This run uses the IHP SG13G2 PDK with a modified .lib file. The gates' delay, capacitance and power values were changed, so the results differ from those of the original IHP SG13G2. The other PDK files (.lef, .gds, wire RC) are unchanged.

--- config.mk ---
export PLATFORM = ihp-sg13g2
export DESIGN_NAME = stopwatch_controller
export DESIGN_NICKNAME = d
export VERILOG_FILES = /design/src/rtl/stopwatch_pkg.sv /design/src/rtl/key_conditioner.sv /design/src/rtl/stopwatch_controller.sv
export SDC_FILE = /design/constraint.sdc
export NUM_CORES = 1
export LEC_CHECK = 0
export ABC_AREA = 1
export BUFFER_PORTS_ARGS = -buffer_cell sg13g2_buf_1
export CAP_MARGIN = 20
export CORE_MARGIN = 24
export CORE_UTILIZATION = 40
export DETAILED_ROUTE_END_ITERATION = 8
export LIB_FILES = /design/modified/sg13g2_stdcell_typ_1p20V_25C.lib
export PLACE_DENSITY_LB_ADDON = 0.05
export SLEW_MARGIN = 20
export SYNTH_ARGS = -nofsm -noshare
export SYNTH_HDL_FRONTEND = slang
export SYNTH_HIERARCHICAL = 1
export SYNTH_SLANG_ARGS = --single-unit
--- constraint.sdc ---
create_clock -name clk -period 1.6 [get_ports clk]
set_input_delay 0.16 -clock clk [delete_from_list [all_inputs] [get_ports clk]]
set_output_delay 0.16 -clock clk [all_outputs]
set_load 0.005 [all_outputs]
--- src/rtl/stopwatch_pkg.sv ---
// Shared types and constants for the centisecond stopwatch.
// Imported by the controller and its key conditioners.
package stopwatch_pkg;

  typedef enum logic [1:0] {
    IDLE  = 2'd0,
    RUN   = 2'd1,
    PAUSE = 2'd2
  } state_t;

  localparam int MAX_TIME       = 359999;
  localparam int LED_MAX_POS    = 9;
  localparam int LED_W          = 10;
  localparam int DEFAULT_TIME_W = 19;

  function automatic logic [3:0] next_pos(input logic [3:0] pos);
    return (pos == 4'd0) ? 4'(LED_MAX_POS) : pos - 4'd1;
  endfunction

endpackage

--- src/rtl/key_conditioner.sv ---
// One active-low key: 2-flop synchronizer, debounce, press pulse.
// Pulses only after the key has been seen released since reset.
module key_conditioner #(
  parameter int DEBOUNCE_CYCLES = 2
) (
  input  logic clk,
  input  logic reset,
  input  logic key,
  output logic press
);

  localparam int CW = $clog2(DEBOUNCE_CYCLES + 1);
  localparam logic [CW-1:0] DB_LAST = CW'(DEBOUNCE_CYCLES - 1);

  logic          sync1;
  logic          sync2;
  logic          level;
  logic          armed;
  logic [1:0]    vld;
  logic [CW-1:0] cnt;

  always_ff @(posedge clk) begin
    if (reset) begin
      sync1 <= 1'b1;
      sync2 <= 1'b1;
      level <= 1'b1;
      armed <= 1'b0;
      vld   <= 2'b00;
      cnt   <= '0;
      press <= 1'b0;
    end else begin
      sync1 <= key;
      sync2 <= sync1;
      vld   <= {vld[0], 1'b1};
      press <= 1'b0;
      // vld[1] means sync2 now holds a real post-reset sample
      if (vld[1] && sync2 && level)
        armed <= 1'b1;
      if (sync2 != level) begin
        if (cnt == DB_LAST) begin
          level <= sync2;
          cnt   <= '0;
          press <= ~sync2 & armed;
        end else begin
          cnt <= cnt + 1'b1;
        end
      end else begin
        cnt <= '0;
      end
    end
  end

endmodule

--- src/rtl/stopwatch_controller.sv ---
// Stopwatch sequencer: key conditioning, IDLE/RUN/PAUSE FSM,
// lap-freeze display register and walking-LED run indicator.
module stopwatch_controller
  import stopwatch_pkg::*;
#(
  parameter int DEBOUNCE_CYCLES = 2,
  parameter int TIME_W          = DEFAULT_TIME_W,
  parameter int LED_STEP        = 10
) (
  input  logic              clk,
  input  logic              reset,
  input  logic              key3,
  input  logic              key2,
  input  logic              key1,
  input  logic              key0,
  input  logic [TIME_W-1:0] time_counter,
  output logic              count_en,
  output logic              counter_clear,
  output logic [TIME_W-1:0] time_display,
  output logic              counting,
  output logic              paused,
  output logic              frozen,
  output logic [LED_W-1:0]  led
);

  localparam int PW = (LED_STEP > 1) ? $clog2(LED_STEP) : 1;
  localparam logic [PW-1:0] PRESC_LAST = PW'(LED_STEP - 1);

  logic [3:0]    press;
  state_t        state;
  state_t        state_n;
  logic          frozen_n;
  logic          clear_n;
  logic [3:0]    led_pos;
  logic [PW-1:0] presc;

  key_conditioner #(.DEBOUNCE_CYCLES(DEBOUNCE_CYCLES)) u_key3 (
    .clk(clk), .reset(reset), .key(key3), .press(press[3]));
  key_conditioner #(.DEBOUNCE_CYCLES(DEBOUNCE_CYCLES)) u_key2 (
    .clk(clk), .reset(reset), .key(key2), .press(press[2]));
  key_conditioner #(.DEBOUNCE_CYCLES(DEBOUNCE_CYCLES)) u_key1 (
    .clk(clk), .reset(reset), .key(key1), .press(press[1]));
  key_conditioner #(.DEBOUNCE_CYCLES(DEBOUNCE_CYCLES)) u_key0 (
    .clk(clk), .reset(reset), .key(key0), .press(press[0]));

  always_ff @(posedge clk) begin
    if (reset) begin
      state         <= IDLE;
      frozen        <= 1'b0;
      counter_clear <= 1'b0;
    end else begin
      state         <= state_n;
      frozen        <= frozen_n;
      counter_clear <= clear_n;
    end
  end

  // start/stop wins over everything; unfreeze wins over freeze
  always_comb begin
    state_n  = state;
    frozen_n = frozen;
    clear_n  = 1'b0;
    if (press[3]) begin
      state_n  = (state == IDLE) ? RUN : IDLE;
      frozen_n = 1'b0;
      clear_n  = 1'b1;
    end else begin
      if (press[2]) begin
        unique case (state)
          RUN:     state_n = PAUSE;
          PAUSE:   state_n = RUN;
          default: state_n = state;
        endcase
      end
      if (press[0])
        frozen_n = 1'b0;
      else if (press[1] && state == RUN)
        frozen_n = 1'b1;
    end
  end

  always_ff @(posedge clk) begin
    if (reset || counter_clear)
      time_display <= '0;
    else if (!frozen)
      time_display <= time_counter;
  end

  always_ff @(posedge clk) begin
    if (reset) begin
      led_pos <= 4'(LED_MAX_POS);
      presc   <= '0;
    end else begin
      unique case (state)
        IDLE: begin
          led_pos <= 4'(LED_MAX_POS);
          presc   <= '0;
        end
        RUN: begin
          if (presc == PRESC_LAST) begin
            presc   <= '0;
            led_pos <= next_pos(led_pos);
          end else begin
            presc <= presc + 1'b1;
          end
        end
        default: begin
          led_pos <= led_pos;
          presc   <= presc;
        end
      endcase
    end
  end

  assign count_en = (state == RUN);
  assign paused   = (state == PAUSE);
  assign counting = (state == RUN) || (state == PAUSE);
  assign led      = counting ? (LED_W'(1) << led_pos) : '0;

endmodule

--- ihp-sg13g2_excerpts/config.mk ---
# From ihp-sg13g2/config.mk (excerpt)
# A value set with ?= is a default, which the design's own settings replace.
export DONT_USE_CELLS += \
sg13g2_lgcp_1 \
sg13g2_sighold \
sg13g2_slgcp_1 \
sg13g2_dfrbp_2
export MIN_ROUTING_LAYER    ?= Metal2
export MAX_ROUTING_LAYER    ?= Metal5
--- ihp-sg13g2_excerpts/tech.lef ---
# From ihp-sg13g2/lef/sg13g2_tech.lef (excerpt)
LAYER Metal1
  TYPE ROUTING ;
  DIRECTION HORIZONTAL ;
  PITCH 0.42 ;
  WIDTH 0.16 ;
END Metal1
LAYER Metal2
  TYPE ROUTING ;
  DIRECTION VERTICAL ;
  PITCH 0.48 ;
  WIDTH 0.20 ;
END Metal2
LAYER Metal3
  TYPE ROUTING ;
  DIRECTION HORIZONTAL ;
  PITCH 0.42 ;
  WIDTH 0.20 ;
END Metal3
LAYER Metal4
  TYPE ROUTING ;
  DIRECTION VERTICAL ;
  PITCH 0.48 ;
  WIDTH 0.20 ;
END Metal4
LAYER Metal5
  TYPE ROUTING ;
  DIRECTION HORIZONTAL ;
  PITCH 0.42 ;
  WIDTH 0.20 ;
END Metal5
# From ihp-sg13g2/lef/sg13g2_stdcell.lef (excerpt)
SITE CoreSite
  CLASS CORE ;
  SIZE 0.48 BY 3.78 ;
END CoreSite
--- ihp-sg13g2_excerpts/setRC.tcl ---
# From ihp-sg13g2/setRC.tcl (excerpt)
# Resistance in kohm and capacitance in pF, per um of wire. Final timing uses extracted values instead.
set_layer_rc -layer Metal2 -resistance 2.53519E-03 -capacitance 1.69121E-04
set_layer_rc -layer Metal3 -resistance 1.54329E-03 -capacitance 1.82832E-04
set_layer_rc -layer Metal4 -resistance 6.31424E-04 -capacitance 1.66454E-04
set_layer_rc -layer Metal5 -resistance 6.84051E-04 -capacitance 8.57431E-05
set_wire_rc -signal -resistance 2.07259E-03 -capacitance 1.73072E-04
set_wire_rc -clock -resistance 2.48603E-03 -capacitance 1.44812E-04
--- ihp-sg13g2_excerpts/modified/cells.lib ---
/* modified .lib: these are not the original PDK's values */
/* An excerpt, not the whole library; the values are the modified ones that the flow read. It holds,
   for a selection of cell families, the type with the most instances after synthesis of run 1. Some
   cells of the worst setup path after synthesis of run 1 are included. Delay tables are given for
   some arcs of that path, cut to the rows and columns near its slews and loads. Where several
   tables fit an arc's edges, the slowest sets its delay; tables that set no delay on this path are
   left out. Further tables are examples, with their first few index points only. Everything else is
   left out. */
/* /design/modified/sg13g2_stdcell_typ_1p20V_25C.lib (modified) */
library (sg13g2_stdcell_typ_1p20V_25C) {
  delay_model : table_lookup;
  capacitive_load_unit (1,pf);
  leakage_power_unit : "1pW";
  time_unit : "1ns";
  voltage_unit : "1V";
  nom_voltage : 1.2;
  power_lut_template (POWER_7x7ds1) {
    variable_1 : input_transition_time;
    variable_2 : total_output_net_capacitance;
  }
  lu_table_template (TIMING_DELAY_7x7ds1) {
    variable_1 : input_net_transition;
    variable_2 : total_output_net_capacitance;
  }
  power_lut_template (passive_POWER_7x1ds1) {
    variable_1 : input_transition_time;
  }
  cell (sg13g2_a21oi_1) {
    area : 9.072;
    cell_leakage_power : 157.978;
    pin (Y) {
      direction : "output";
      function : "!((A1*A2)+B1)";
      max_capacitance : 0.3;
      timing () {
        related_pin : "A1";
        timing_sense : negative_unate;
        timing_type : combinational;
        cell_rise (TIMING_DELAY_7x7ds1) {
          index_1 ("0.0186, 0.0966, 0.174");
          index_2 ("0.001, 0.0234, 0.039");
          values ( \
            "0.055354, 0.21087, 0.317108", \
            "0.0857244, 0.249171, 0.35591", \
            "0.102349, 0.281373, 0.389471" \
          );
        }
      }
      internal_power () {
        related_pin : "B1";
        rise_power (POWER_7x7ds1) {
          index_1 ("0.0186, 0.0966");
          index_2 ("0.001, 0.0234, 0.039");
          values ( \
            "0.00273393, 0.0032794, 0.00322908", \
            "0.00266146, 0.00297601, 0.00303457" \
          );
        }
      }
    }
    pin (A1) {
      direction : "input";
      capacitance : 0.00322489;
    }
    pin (A2) {
      direction : "input";
      capacitance : 0.00326295;
    }
    pin (B1) {
      direction : "input";
      capacitance : 0.00307977;
    }
  }
  cell (sg13g2_buf_1) {
    area : 7.2576;
    cell_leakage_power : 102.595;
    pin (X) {
      direction : "output";
      function : "A";
      max_capacitance : 0.3;
    }
    pin (A) {
      direction : "input";
      capacitance : 0.00219549;
    }
  }
  cell (sg13g2_buf_16) {
    area : 45.36;
    pin (X) {
      direction : "output";
      function : "A";
      max_capacitance : 4.8;
      timing () {
        related_pin : "A";
        timing_sense : positive_unate;
        timing_type : combinational;
        cell_rise (TIMING_DELAY_7x7ds1) {
          index_1 ("0.0186, 0.0966, 0.174");
          index_2 ("0.001, 0.3744, 0.624");
          values ( \
            "0.0638053, 0.148134, 0.198363", \
            "0.106715, 0.192405, 0.242528", \
            "0.13455, 0.222537, 0.272438" \
          );
        }
      }
    }
    pin (A) {
      direction : "input";
      capacitance : 0.0165384;
    }
  }
  cell (sg13g2_dfrbpq_1) {
    area : 48.9888;
    cell_leakage_power : 929.139;
    pin (Q) {
      direction : "output";
      function : "IQ";
      max_capacitance : 0.3;
      timing () {
        related_pin : "CLK";
        timing_sense : non_unate;
        timing_type : rising_edge;
        cell_rise (TIMING_DELAY_7x7ds1) {
          index_1 ("0.0186, 0.0966");
          index_2 ("0.001, 0.0234, 0.039");
          values ( \
            "0.171943, 0.243712, 0.291359", \
            "0.213271, 0.285672, 0.333447" \
          );
        }
      }
    }
    pin (CLK) {
      direction : "input";
      capacitance : 0.00229883;
      internal_power () {
        rise_power (passive_POWER_7x1ds1) {
          index_1 ("0.0186, 0.0966, 0.174");
          values ( \
            "0.0140294, 0.0135388, 0.0135724" \
          );
        }
      }
    }
    pin (D) {
      direction : "input";
      capacitance : 0.00117828;
    }
    pin (RESET_B) {
      direction : "input";
      capacitance : 0.00422193;
    }
    ff (IQ,IQN) {
      clear : "RESET_B'";
      clocked_on : "CLK";
      next_state : "D";
    }
  }
  cell (sg13g2_inv_1) {
    area : 5.4432;
    cell_leakage_power : 105.845;
    pin (Y) {
      direction : "output";
      function : "!(A)";
      max_capacitance : 0.3;
      timing () {
        related_pin : "A";
        timing_sense : negative_unate;
        timing_type : combinational;
        cell_rise (TIMING_DELAY_7x7ds1) {
          index_1 ("0.0186, 0.0966");
          index_2 ("0.001, 0.0234");
          values ( \
            "0.0320809, 0.132439", \
            "0.0621401, 0.198711" \
          );
        }
      }
    }
    pin (A) {
      direction : "input";
      capacitance : 0.00326889;
    }
  }
  cell (sg13g2_nand2_1) {
    area : 7.2576;
    cell_leakage_power : 151.117;
    pin (Y) {
      direction : "output";
      function : "!(A*B)";
      max_capacitance : 0.3;
      internal_power () {
        related_pin : "B";
        rise_power (POWER_7x7ds1) {
          index_1 ("0.0186, 0.0966");
          index_2 ("0.001, 0.0234");
          values ( \
            "0.00136189, 0.00146489", \
            "0.00125538, 0.00136985" \
          );
        }
      }
    }
    pin (A) {
      direction : "input";
      capacitance : 0.00366513;
    }
    pin (B) {
      direction : "input";
      capacitance : 0.00378221;
    }
  }
  cell (sg13g2_nand3_1) {
    area : 9.072;
    pin (Y) {
      direction : "output";
      function : "!(A*B*C)";
      max_capacitance : 0.3;
      timing () {
        related_pin : "A";
        timing_sense : negative_unate;
        timing_type : combinational;
        cell_fall (TIMING_DELAY_7x7ds1) {
          index_1 ("0.0966, 0.174, 0.3294");
          index_2 ("0.001, 0.0234");
          values ( \
            "0.129817, 0.405941", \
            "0.160134, 0.471855", \
            "0.202233, 0.581957" \
          );
        }
      }
    }
    pin (A) {
      direction : "input";
      capacitance : 0.00365731;
    }
    pin (B) {
      direction : "input";
      capacitance : 0.00382205;
    }
    pin (C) {
      direction : "input";
      capacitance : 0.00378355;
    }
  }
  cell (sg13g2_nor2_1) {
    area : 7.2576;
    cell_leakage_power : 155.067;
    pin (Y) {
      direction : "output";
      function : "!(A+B)";
      max_capacitance : 0.3;
      timing () {
        related_pin : "B";
        timing_sense : negative_unate;
        timing_type : combinational;
        cell_rise (TIMING_DELAY_7x7ds1) {
          index_1 ("0.174, 0.3294");
          index_2 ("0.001, 0.0234, 0.039");
          values ( \
            "0.129334, 0.432702, 0.60011", \
            "0.160192, 0.539605, 0.724321" \
          );
        }
      }
    }
    pin (A) {
      direction : "input";
      capacitance : 0.0035576;
    }
    pin (B) {
      direction : "input";
      capacitance : 0.0034153;
    }
  }
  cell (sg13g2_o21ai_1) {
    area : 9.072;
    cell_leakage_power : 191.226;
    pin (Y) {
      direction : "output";
      function : "!((A1+A2)*B1)";
      max_capacitance : 0.3;
      timing () {
        related_pin : "A1";
        timing_sense : negative_unate;
        timing_type : combinational;
        cell_rise (TIMING_DELAY_7x7ds1) {
          index_1 ("0.0186, 0.0966, 0.174");
          index_2 ("0.001, 0.0234, 0.039");
          values ( \
            "0.126999, 0.424891, 0.62887", \
            "0.181162, 0.486461, 0.690977", \
            "0.21638, 0.539153, 0.744418" \
          );
        }
      }
    }
    pin (A1) {
      direction : "input";
      capacitance : 0.00384357;
    }
    pin (A2) {
      direction : "input";
      capacitance : 0.00380828;
    }
    pin (B1) {
      direction : "input";
      capacitance : 0.00365898;
    }
  }
  cell (sg13g2_tiehi) {
    area : 7.2576;
    cell_leakage_power : 73.7439;
    pin (L_HI) {
      direction : "output";
      function : "1";
    }
  }
  cell (sg13g2_xor2_1) {
    area : 14.5152;
    cell_leakage_power : 264.288;
    pin (X) {
      direction : "output";
      function : "(A^B)";
      max_capacitance : 0.3;
      timing () {
        related_pin : "A";
        timing_sense : positive_unate;
        timing_type : combinational;
        when : "!B";
        cell_rise (TIMING_DELAY_7x7ds1) {
          index_1 ("0.0186, 0.0966, 0.174");
          index_2 ("0.001, 0.0234");
          values ( \
            "0.0739905, 0.211809", \
            "0.111963, 0.249084", \
            "0.13762, 0.27409" \
          );
        }
      }
    }
    pin (A) {
      direction : "input";
      capacitance : 0.00528565;
    }
    pin (B) {
      direction : "input";
      capacitance : 0.00472476;
    }
  }
}
Results with the modified .lib:
Yosys cells after proc, flatten, opt, wreduce, memory -nomap -nowiden
Cells that the tools add are included.
Widths: inputs -> output; s select.
{"block": "word_totals", "wordCells": 119, "register_bits": 67, "output_inout_bits": 34, "inputBits": 25}
{"block": "classes", "addsub": 6, "muxes": 15, "n_reduce_logical": 31, "n_bitwise": 16, "n_shift": 1, "n_eq_ne": 12}
{"op": "$reduce_or 3->1", "count": 9}
{"op": "$pmux 4 s2", "count": 2}
{"op": "$mux 4", "count": 3}
{"op": "$not 1->1", "count": 12}
{"op": "$reduce_and 2->1", "count": 6}
{"op": "$eq 2x1->1 const B", "count": 5}
{"op": "$mux 10", "count": 1}
{"op": "$shl 1x4->10 const A", "count": 1}
{"op": "$logic_and 1x1->1", "count": 9}
{"op": "$add 2x1->2 const B", "count": 4}
{"op": "$mux 1", "count": 6}
{"op": "$add 4x1->4 const B", "count": 1}
{"op": "$and 1x1->1", "count": 4}
{"op": "$eq 4x4->1 const B", "count": 1}
{"op": "$logic_not 4->1", "count": 1}
{"op": "$mux 2", "count": 2}
{"op": "$ne 1x1->1", "count": 4}
{"op": "$pmux 2 s2", "count": 1}
{"op": "$reduce_bool 2->1", "count": 2}
{"op": "$sub 4x1->4 const B", "count": 1}
{"op": "$reduce_bool 3->1", "count": 1}
{"op": "$eq 2x2->1 const B", "count": 1}
{"op": "$logic_not 2->1", "count": 1}
{"op": "$logic_or 1x1->1", "count": 2}
{"op": "$ne 2x1->1 const B", "count": 1}

Depth between registers and ports, before layout
Gate-level depths: netlist of run 1.
{"block": "depth", "depth_word": 4, "depth_mapped": 8, "ltp_nobuf": 7}

Hierarchy
The synthesis of run 1 kept the hierarchy.
{"mod": "stopwatch_controller", "seq_area_each_um2": 1518.7, "area_each_um2": 2828.6, "n_inst": 1, "cells_per_inst": 191}
{"mod": "key_conditioner at u_key0 ...", "seq_area_each_um2": 440.9, "area_each_um2": 658.6, "n_inst": 3, "cells_per_inst": 33}
{"mod": "key_conditioner at u_key1", "seq_area_each_um2": 440.9, "area_each_um2": 665.8, "n_inst": 1, "cells_per_inst": 34}

Least setup slack after synthesis of run 1
No wires, ideal clock.
{"block": "synth_timing", "kind": "reg2out", "startpoint": "register state[1]", "endpoint": "output led[4]", "arrival_time_ns": 1.073, "setup_slack_ns": 0.367, "path_stages_with_launch": 5, "required_ns": 1.440, "path_cell_list": "dfrbpq_1 buf_16 xor2_1 nand3_1 nor2_1"}
{"block": "synth_via", "elab_chain_cells": 3}
{"element": "start, declared", "line": "stopwatch_controller.sv:30", "rtl": "state_t state;"}
{"element": "start signal, assigned", "line": "stopwatch_controller.sv:52", "rtl": "state <= state_n;"}
{"element": "$eq 2x1->1 or $eq 2x2->1 (tied branches)", "line": "stopwatch_controller.sv:117", "rtl": "assign counting = (state == RUN) || (state == PAUSE);"}
{"element": "$logic_or 1x1->1 (*)", "line": "stopwatch_controller.sv:117"}
{"element": "named net counting", "line": "stopwatch_controller.sv:20", "rtl": "output logic counting,"}
{"element": "$mux 10 (*)", "line": "stopwatch_controller.sv:118", "rtl": "assign led = counting ? (LED_W'(1) << led_pos) : '0;"}
{"element": "end, declared", "line": "stopwatch_controller.sv:23", "rtl": "output logic [LED_W-1:0] led"}
The timed path passes the listed nets; every way through them passes the cells marked *.

Final worst setup path of run 1
{"block": "layout_timing", "startpoint": "register state[1]", "endpoint": "output led[4]"}
{"block": "layout_via", "elab_chain_cells": 3}
{"element": "$eq 2x1->1 or $eq 2x2->1 (tied branches)", "line": "stopwatch_controller.sv:117"}
{"element": "$logic_or 1x1->1 (*)", "line": "stopwatch_controller.sv:117"}
{"element": "$mux 10 (*)", "line": "stopwatch_controller.sv:118"}
Mark *: on every way between the ends. The rest lies on a longest branch, timed or not.

Use of the excerpt's cells after synthesis of run 1
{"cell_type": "dfrbpq_1", "count": 67, "total_area_um2": 3282.2}
{"cell_type": "nand2_1", "count": 61, "total_area_um2": 442.7}
{"cell_type": "a21oi_1", "count": 45, "total_area_um2": 408.2}
{"cell_type": "inv_1", "count": 38, "total_area_um2": 206.8}
{"cell_type": "nor2_1", "count": 27, "total_area_um2": 196.0}
{"cell_type": "nand3_1", "count": 9, "total_area_um2": 81.6}
{"cell_type": "buf_1", "count": 6, "total_area_um2": 43.5}
{"cell_type": "xor2_1", "count": 5, "total_area_um2": 72.6}
{"cell_type": "tiehi", "count": 5, "total_area_um2": 36.3}
{"cell_type": "buf_16", "count": 1, "total_area_um2": 45.4}
{"cell_type": "o21ai_1", "count": 1, "total_area_um2": 9.1}
{"cell_type": "types not in the excerpt (13)", "count": 59, "total_area_um2": 645.6}
{"cell_type": "total", "count": 324, "total_area_um2": 5470.1}

Cell delays on the worst setup path before layout of run 1
No wires, ideal clock.
{"block": "synth_launch", "kind": "reg2out", "launch_clock_arrival_ns": 0.0000}
{"cell_type": "dfrbpq_1", "pins": "CLK->Q", "edge_in_out": "rise->rise", "input_transition_ns": 0.0000, "load_cap_pF": 0.0168, "cell_delay_ns": 0.2126}
{"cell_type": "buf_16", "pins": "A->X", "edge_in_out": "rise->rise", "input_transition_ns": 0.0856, "load_cap_pF": 0.0560, "cell_delay_ns": 0.1133}
{"cell_type": "xor2_1", "pins": "A->X", "edge_in_out": "rise->rise", "input_transition_ns": 0.0350, "load_cap_pF": 0.0189, "cell_delay_ns": 0.1922}
{"cell_type": "nand3_1", "pins": "A->Y", "edge_in_out": "rise->fall", "input_transition_ns": 0.1885, "load_cap_pF": 0.0133, "cell_delay_ns": 0.3389}
{"cell_type": "nor2_1", "pins": "B->Y", "edge_in_out": "fall->rise", "input_transition_ns": 0.2887, "load_cap_pF": 0.0050, "cell_delay_ns": 0.2163}
{"block": "synth_path_end", "arrival_time_ns": 1.0734, "required_ns": 1.4400, "setup_slack_ns": 0.3666}

Results with the modified .lib:
==> results of run 1 <==
## routing by layer
| layer | part of all wire (%) | global-route usage, % | vias to the layer above |
|---|---|---|---|
| Metal1 | - | - | 1334 |
| Metal2 | 50 | 10.7 | 977 |
| Metal3 | 49 | 8.24 | 22 |
| Metal4 | 1.5 | 0 | 0 |
| Metal5 | 0 | 0 | - |
## registers in the layout (all words and copies together), names as in the netlist, 2 cells and up
name and flops:
state 2, u_key1/cnt 2, presc 4, led_pos 4, u_key3/cnt 2, u_key3/vld 2
u_key2/cnt 2, u_key2/vld 2, time_display 19, u_key0/cnt 2, u_key0/vld 2, u_key1/vld 2
## layout make-up
type / instances / area, sq um
Timing Repair Buffer: 86 / 670
Inverter: 50 / 347
Fill cell: 804 / 6150
Sequential cell: 67 / 3290
Clock buffer: 30 / 510
Multi-Input combinational cell: 195 / 1780
Tie cell: 67 / 486
## synthesized netlist by cell type (all sizes together)
master	instances	area share (%)
dfrbpq	67	60
nand2	66	9.1
inv	50	6.2
a21oi	49	8.5
nor2	29	4.0
nand2b	10	1.7
nor2b	10	1.7
nand3	9	1.5
a22oi	8	1.6
buf	7	1.6
tiehi	5	0.66
xor2	5	1.3
nor3	4	1.1
nor4	2	0.40
xnor2	2	0.53
o21ai	1	0.17
## stage by stage
step / hold slack, ns / area [sq um] / cells / power (uW)
2_1_floorplan: 0.232 / 5920 / 386 / 2990
3_3_place_gp: 0.323 / 6360 / 452 / 3050
3_5_place_dp: 0.308 / 6360 / 452 / 3050
4_1_cts: 0.00228 / 6940 / 487 / 4460
5_1_grt: 0.0115 / 7080 / 495 / 4570
6_report: 0.0213 / 7080 / 495 / 4430
## power by group
part	internal, uW	total [uW]	switching, uW
clock network	973	1410	434
registers	2890	2910	18.2
logic	48.2	116	67.5
## what timing repair did
item,in CTS,in global routing
pin swaps,2,3
gates resized for setup,9,12
setup buffers,5,4
hold buffers,0,4
endpoints found under the hold margin,0,4
setup endpoints to repair,10,15
## cell usage in the layout, fill, tap and decap left out, drive strengths merged, types with 5 or more instances in the layout
cell type  Yosys  layout
a22oi          8       8
nand2         66      66
nand2b        10      10
xor2           5       5
nand3          9       9
inv           50      50
dfrbpq        67      67
nor2          29      29
buf            7     112
tiehi          5      67
a21oi         49      49
nor2b         10      10
## critical path, stage by stage, from the launching register on
cell      delay (ns)
dfrbpq_2        0.21
xor2_1          0.17
nand3_1         0.23
buf_2           0.18
nor2_2          0.11
buf_2           0.12
## logic make-up (layout without fill, tap and decap cells)
logic type / after synthesis / after routing / share of synthesized area (%)
DFF: 67 / 67 / 60.0
buffers and inverters: 57 / 166 / 7.86
AOI/OAI and AO/OA: 58 / 58 / 10.3
xor gates and xnor gates: 7 / 7 / 1.86
and+or+nand+nor: 130 / 130 / 19.3
other: 5 / 67 / 0.663
## worst min path at each step
| stage | end | cells past startpoint |
|---|---|---|
| after floorplan | u_key0/vld[1] | 1 |
| after global placement | frozen | 1 |
| after detailed placement | frozen | 1 |
| after CTS | u_key1/sync1 | 2 |
| after global routing | time_display[16] | 3 |
| final | time_display[1] | 3 |
==> impl_metrics.toml, run 1 <==
[clock_network]
clock-sinks = 67
cts_tree = "built"
ctsHtreeMaxLevel = 4
numCtsBuffers = 17
clk_path_buf_depth = 2
clk_pin_slew_worst_paths_ns = 0.04
clk_latency_ns = 0.38
root_buffer = "buf_4"

[setup_path]
critPathKind = "flip-flop to output port"
rrSetupSlack_ns = 0.14
worstPathMaxFanout = 3
startpoint = "state[1]"
setup.worst_path.start_class = "flip-flop"
crit_arrival_ns = 1.39
rr_startpoint = "state[1]"
end_kind = "output port"
ff2ff_path_depth = 8
r2r-end = "led_pos[1]"
setup.worst_path.end = "led[4]"
worstPathRequired_ns = 1.44

[placed_design]
hpwlAfterDp_microns = 6810
io_buffers = 58
post-place-ws_ns = -0.153
place_congestion = 0.526

[finish]
nets = 509
post-route-util_pct = 53.5
antenna_cells = 0
drive_gt1_share_pct = 16.0
area_delta_synth_final_pct = 29.4

[routing]
drtIter0Drc = 87
drc_errors = 0
vias = 2333
routed-wl-metal4_microns = 137
wire_per_inst_microns = 17.9
wl_metal2_microns = 4400
routed_wl_microns = 8880
drtPass1Iterations = 4
vias_per_cell = 4.71
ant_nets = 0
wl_metal3_microns = 4340

[sta]
layout_setup_ws_ns = 0.0538
max_clock_freq_mhz = 647
tightestPinTransition_ns = 0.275
slew_headroom_pct = 89.0
hold_viol = 0
finalWorstPathRequiredPeriod_ns = 1.55
finalSetupViolations = 0
setup-tns-final_ns = 0
fanout_violations = 1
drv_slew = 0
skew_ns = 0.00345
period_share_pct = 96.6
rsz0062_at_grt = "true"

[global_routing]
grtUsageTotal_pct = 4.68
antenna_found_initial = 0
grt-ovfl-total = 0
grt_pass1_vias = 2475
grt_pass1_wl_microns = 14200
grt_max_degree = 17

[floorplan]
n_tap_cell = 0
initial_core_util_pct = 41.4
die_w_microns = 165
coreArea_sq_mm = 0.0132
die-area_sq_mm = 0.0272
io_pins = 59
die-height_microns = 165
rows = 30

[synth]
ys_types = 24
syn_avg_cell_area_sq_um = 16.9
yosysWarnings = 7
syn_area_sq_mm = 0.00547
ys_seq_area_share_pct = 60.0
synth_cells = 324
ys_ff_latch = 67

[power]
ir_worst_vdd_uv = 11900
power.density_mw_per_mm2 = 626
leakage_uw = 0.537

[run_status]
violations = "fanout limit"
status = "complete, but fails checks"

[min_path]
worstHoldStart = "time_counter[1]"
hold_path.class = "input pin to flip-flop"

[job]
maxCapViolCount = 0
Note: power is estimated with default switching activity, not from simulation.
==> run 2: changes to the inputs <==
Settings changed: BUFFER_PORTS_ARGS -buffer_cell sg13g2_buf_1 to unset, DONT_BUFFER_PORTS set to 1.
Results with the modified .lib:
==> run 2 against run 1 <==
Compared with the run above: via count fell by 4.2%; first-iteration DRC count fell by 51%; largest power group unchanged; fmax down 1.8%; critical path depth is the same; sequential cell count did not move; the flow still finishes with violations (fanout limit); clock-buffer cell count is the same; clock power about the same; die area unchanged; sequential power barely moved.
==> impl_metrics.toml, run 2 (same netlist as run 1, synthesis figures left out) <==
[run_status]
status = "complete, but fails checks"
violations = "fanout limit"

[setup_path]
end_kind = "output port"
critPathKind = "flip-flop to output port"
setup.worst_path.start_class = "flip-flop"
cpPeakStageDelay_ns = 0.23
path_buf_inv = 3
cpMaxStageDelayCell = "dfrbpq_2"
worstPathRequired_ns = 1.44
crit_arrival_ns = 1.42
path_cells = "xor2_1 > buf_2 > inv_1 > nor4_2 > buf_1"
cp_top_family = "buffers and inverters"
worstPathMaxFanout = 5

[placed_design]
io_buffers = 0
place_congestion = 0.525
post-place-ws_ns = -0.0151
hpwlAfterDp_microns = 6250

[sta]
drv_slew = 0
tightestPinTransition_ns = 0.395
finalWorstPathRequiredPeriod_ns = 1.58
max_clock_freq_mhz = 635
layout_setup_ws_ns = 0.0248
slew_headroom_pct = 84.2
fanout_violations = 1
skew_ns = 0.00212
hold_viol = 0
finalSetupViolations = 0
rsz0062_at_grt = "true"
period_share_pct = 98.5

[finish]
area_delta_synth_final_pct = 29.9
largest_registers = "time_display (19), led_pos (4), presc (4)"
regMostFlops = "time_display"
largest_reg_flops = 19
post-route-util_pct = 53.7
antenna_cells = 0
nets = 483
drive_gt1_share_pct = 17.9
final_cell_mix = "tiehi, dfrbpq_1, nand2_1"
n_fill_cell = 752
multiInputGateArea_sq_mm = 0.00179
ff_latch_area_sq_mm = 0.00329
final_common_cell = "tiehi"

[floorplan]
io_pins = 59
die-height_microns = 165
die_w_microns = 165
initial_core_util_pct = 41.4
coreArea_sq_mm = 0.0132
n_tap_cell = 0
die-area_sq_mm = 0.0272
rows = 30

[routing]
wire_per_inst_microns = 19.2
wl_metal3_microns = 4260
ant_nets = 0
drtIter0Drc = 43
drc_errors = 0
routed-wl-metal4_microns = 55
wl_metal2_microns = 4680
vias_per_cell = 4.77
routed_wl_microns = 8990
drtPass1Iterations = 4
vias = 2235

[global_routing]
grt-ovfl-total = 0
antenna_found_initial = 0
grt_max_degree = 24
grt_pass1_vias = 2297
grt_pass1_wl_microns = 14000
grtUsageTotal_pct = 4.67

[power]
ir_worst_vdd_uv = 7440
power.density_mw_per_mm2 = 625
leakage_uw = 0.552

[clock_network]
clk_path_buf_depth = 2
clk_pin_slew_worst_paths_ns = 0.04
numCtsBuffers = 17
ctsHtreeMaxLevel = 4
root_buffer = "buf_4"
cts_tree = "built"
clock-sinks = 67
clk_latency_ns = 0.37

[min_path]
hold_path.class = "flip-flop to flip-flop"

[job]
maxCapViolCount = 0
-- run 2: worst paths after layout --
path                     start         end  slack [ns]  cells after the start
setup reg to reg      state[1]  led_pos[1]        0.13                      8
hold reg to reg   u_key0/press      frozen        0.30                      1
setup / recovery      state[0]      led[9]        0.02                      5
hold / removal    u_key0/press      frozen        0.30                      1
-- run 2: what timing repair did --
item	4_1_cts	5_1_grt
pin swaps	2	3
cloned	0	0
endpoints found under the setup margin	10	14
resized for setup	6	19
hold endpoints to repair	49	0
setup buffers	4	9
hold buffers	26	0
-- run 2: metal layers --
metal | GRT usage [%] | up-vias | part of all wire [%]
Metal1 | - | 1290 | -
Metal2 | 11.1 | 941 | 52
Metal3 | 7.89 | 4 | 47
Metal4 | 0 | 0 | 0.61
Metal5 | 0 | - | 0
-- run 2: cell type report --
cell class	count	share of cell area, %
clock buffers	30	7.18
inverters	50	4.85
multi-input cells	195	25.1
flip-flops and latches	67	46.2
tie cells	67	6.84
repair buffers	60	9.75
-- run 2: stage by stage --
| step | hold slack (ns) | cells | TNS [ns] | total power [uW] | cell area, sq um |
|---|---|---|---|---|---|
| after floorplan | 0.232 | 386 | 0 | 2990 | 5920 |
| after global placement | 0.263 | 396 | 0 | 3010 | 5950 |
| after detailed placement | 0.256 | 396 | -0.0234 | 3010 | 5950 |
| after CTS | 0.301 | 456 | -0.135 | 4480 | 6940 |
| after global routing | 0.318 | 469 | -0.932 | 4590 | 7110 |
| final | 0.301 | 469 | 0 | 4440 | 7110 |
-- run 2: power breakdown --
part | internal [uW] | switching (uW)
Combinational | 62.1 | 61.0
Sequential | 2890 | 23.6
Clock | 973 | 431
Total | 3920 | 515
==> run 3: changes to the inputs <==
Clock period 1.6 ns to 1.3 ns, I/O delays scaled along.
Results with the modified .lib:
==> run 3 against run 2 <==
Compared with the run above: the run ends with fanout limit, setup timing unresolved; critical path depth increased by 1; wire length increased by 7.8%; clock power increased by 25%; largest cell class unchanged; largest power group unchanged.
==> impl_metrics.toml, run 3 (same netlist as run 1, synthesis figures left out) <==
[setup_path]
path_cells = "xor2_1 > buf_2 > nand2_2 > buf_8 > nor2_2 > buf_2"
ff2ff_path_depth = 7
worstPathMaxFanout = 4
rr_startpoint = "state[0]"
cpPeakStageDelay_ns = 0.22
rrSetupSlack_ns = -0.07
end_kind = "output port"
cp_top_family = "buffers and inverters"
crit_arrival_ns = 1.39
cpMaxStageDelayCell = "dfrbpq_2"
r2r-end = "led_pos[0]"
worstPathRequired_ns = 1.17
setup.worst_path.start_class = "flip-flop"
path_buf_inv = 3
crit_path_frequent_cell = "buf_2"
critPathKind = "flip-flop to output port"

[sta]
setup-tns-final_ns = -2.17
skew_ns = 0.00365
slew_headroom_pct = 88.3
drv_slew = 0
max_clock_freq_mhz = 657
finalWorstPathRequiredPeriod_ns = 1.52
hold_viol = 0
finalSetupViolations = 15
tightestPinTransition_ns = 0.294
fanout_violations = 1
layout_setup_ws_ns = -0.222
rsz0062_at_grt = "true"
period_share_pct = 117

[clock_network]
clk_latency_ns = 0.38
clk_pin_slew_worst_paths_ns = 0.04
ctsHtreeMaxLevel = 4
root_buffer = "buf_4"
numCtsBuffers = 17
cts_tree = "built"
clock-sinks = 67
clk_path_buf_depth = 2

[floorplan]
rows = 30
die-area_sq_mm = 0.0272
n_tap_cell = 0
coreArea_sq_mm = 0.0132
die-height_microns = 165
initial_core_util_pct = 41.4
die_w_microns = 165
io_pins = 59

[global_routing]
grt_pass1_wl_microns = 15100
antenna_found_initial = 0
grtUsageTotal_pct = 5.06
grt-ovfl-total = 0
grt_max_degree = 17
grt_pass1_vias = 2449

[finish]
largest_reg_flops = 19
largest_registers = "time_display (19), led_pos (4), presc (4)"
fin_cells = 501
area_delta_synth_final_pct = 38.8
final_cell_mix = "tiehi, dfrbpq_1, nand2_1"
regMostFlops = "time_display"
antenna_cells = 0
final_common_cell = "tiehi"
drive_gt1_share_pct = 22.0
nets = 515
n_fill_cell = 725

[run_status]
status = "complete, but fails checks"
violations = "fanout limit, setup timing"

[routing]
drtPass1Iterations = 4
routed_wl_microns = 9690
drtIter0Drc = 119
vias_per_cell = 4.73
vias = 2368
ant_nets = 0
drc_errors = 0
wire_per_inst_microns = 19.3

[power]
ir_worst_vdd_uv = 12200
leakage_uw = 0.521
power.density_mw_per_mm2 = 726

[job]
maxCapViolCount = 0

[min_path]
hold_path.class = "input pin to flip-flop"
whs_endpoint = "u_key3/vld[1]"
worstHoldStart = "reset"
min_path_cells = 2

[placed_design]
place_congestion = 0.522
io_buffers = 0
post-place-ws_ns = -0.0567
hpwlAfterDp_microns = 6390
dp_cells = 413
==> run 3: area by class of cell <==
cell class                      instances  area [sq um]  share of cell area [%]
Clock buffer                           30           510                    6.72
Inverter                               50           359                    4.73
Multi-Input combinational cell        195          1830                    24.0
Sequential cell                        67          3290                    43.3
Tie cell                               67           486                    6.41
Timing Repair Buffer                   92          1120                    14.8
==> run 3: worst max-delay path by stage <==
stage,to,slack (ns),from,cells after the start
after global routing,led[4],-0.36,state[1],5
after detailed placement,led[6],-0.06,state[1],5
after CTS,led[0],-0.23,state[0],6
after global placement,led[6],0.002,state[1],5
after floorplan,led[4],0.1,state[1],4
final,led[2],-0.22,state[1],6
==> run 3: through the flow <==
stage	hold WS (ns)	total power [uW]	utilization (%)	instance area, sq um
floorplan	0.202	3680	-	5920
detailed placement	0.227	3710	46.0	6090
global route	0.234	5680	57.4	7590
global placement	0.225	3710	46.0	6090
finish	0.251	5510	57.4	7590
CTS	0.250	5550	56.1	7420
==> run 3: routing by layer <==
| layer | vias up | track usage, % | wire length (microns) |
|---|---|---|---|
| Metal5 | - | 0 | 0 |
| Metal4 | 0 | 0 | 111 |
| Metal3 | 23 | 8.06 | 4450 |
| Metal2 | 998 | 12.7 | 5130 |
| Metal1 | 1347 | - | - |
==> run 3: report_power, final <==
part	total, uW	switching (uW)	internal, uW
Sequential	3590	29.8	3560
Combinational	177	75.8	101
Clock	1750	549	1200
Total	5510	655	4860
==> run 3: what timing repair did <==
item,4_1_cts,5_1_grt
resized for setup,21,32
setup endpoints to repair,13,52
pin swaps,5,7
gates cloned,0,0
endpoints found under the hold margin,61,3
setup buffers,15,6
hold buffers,41,1
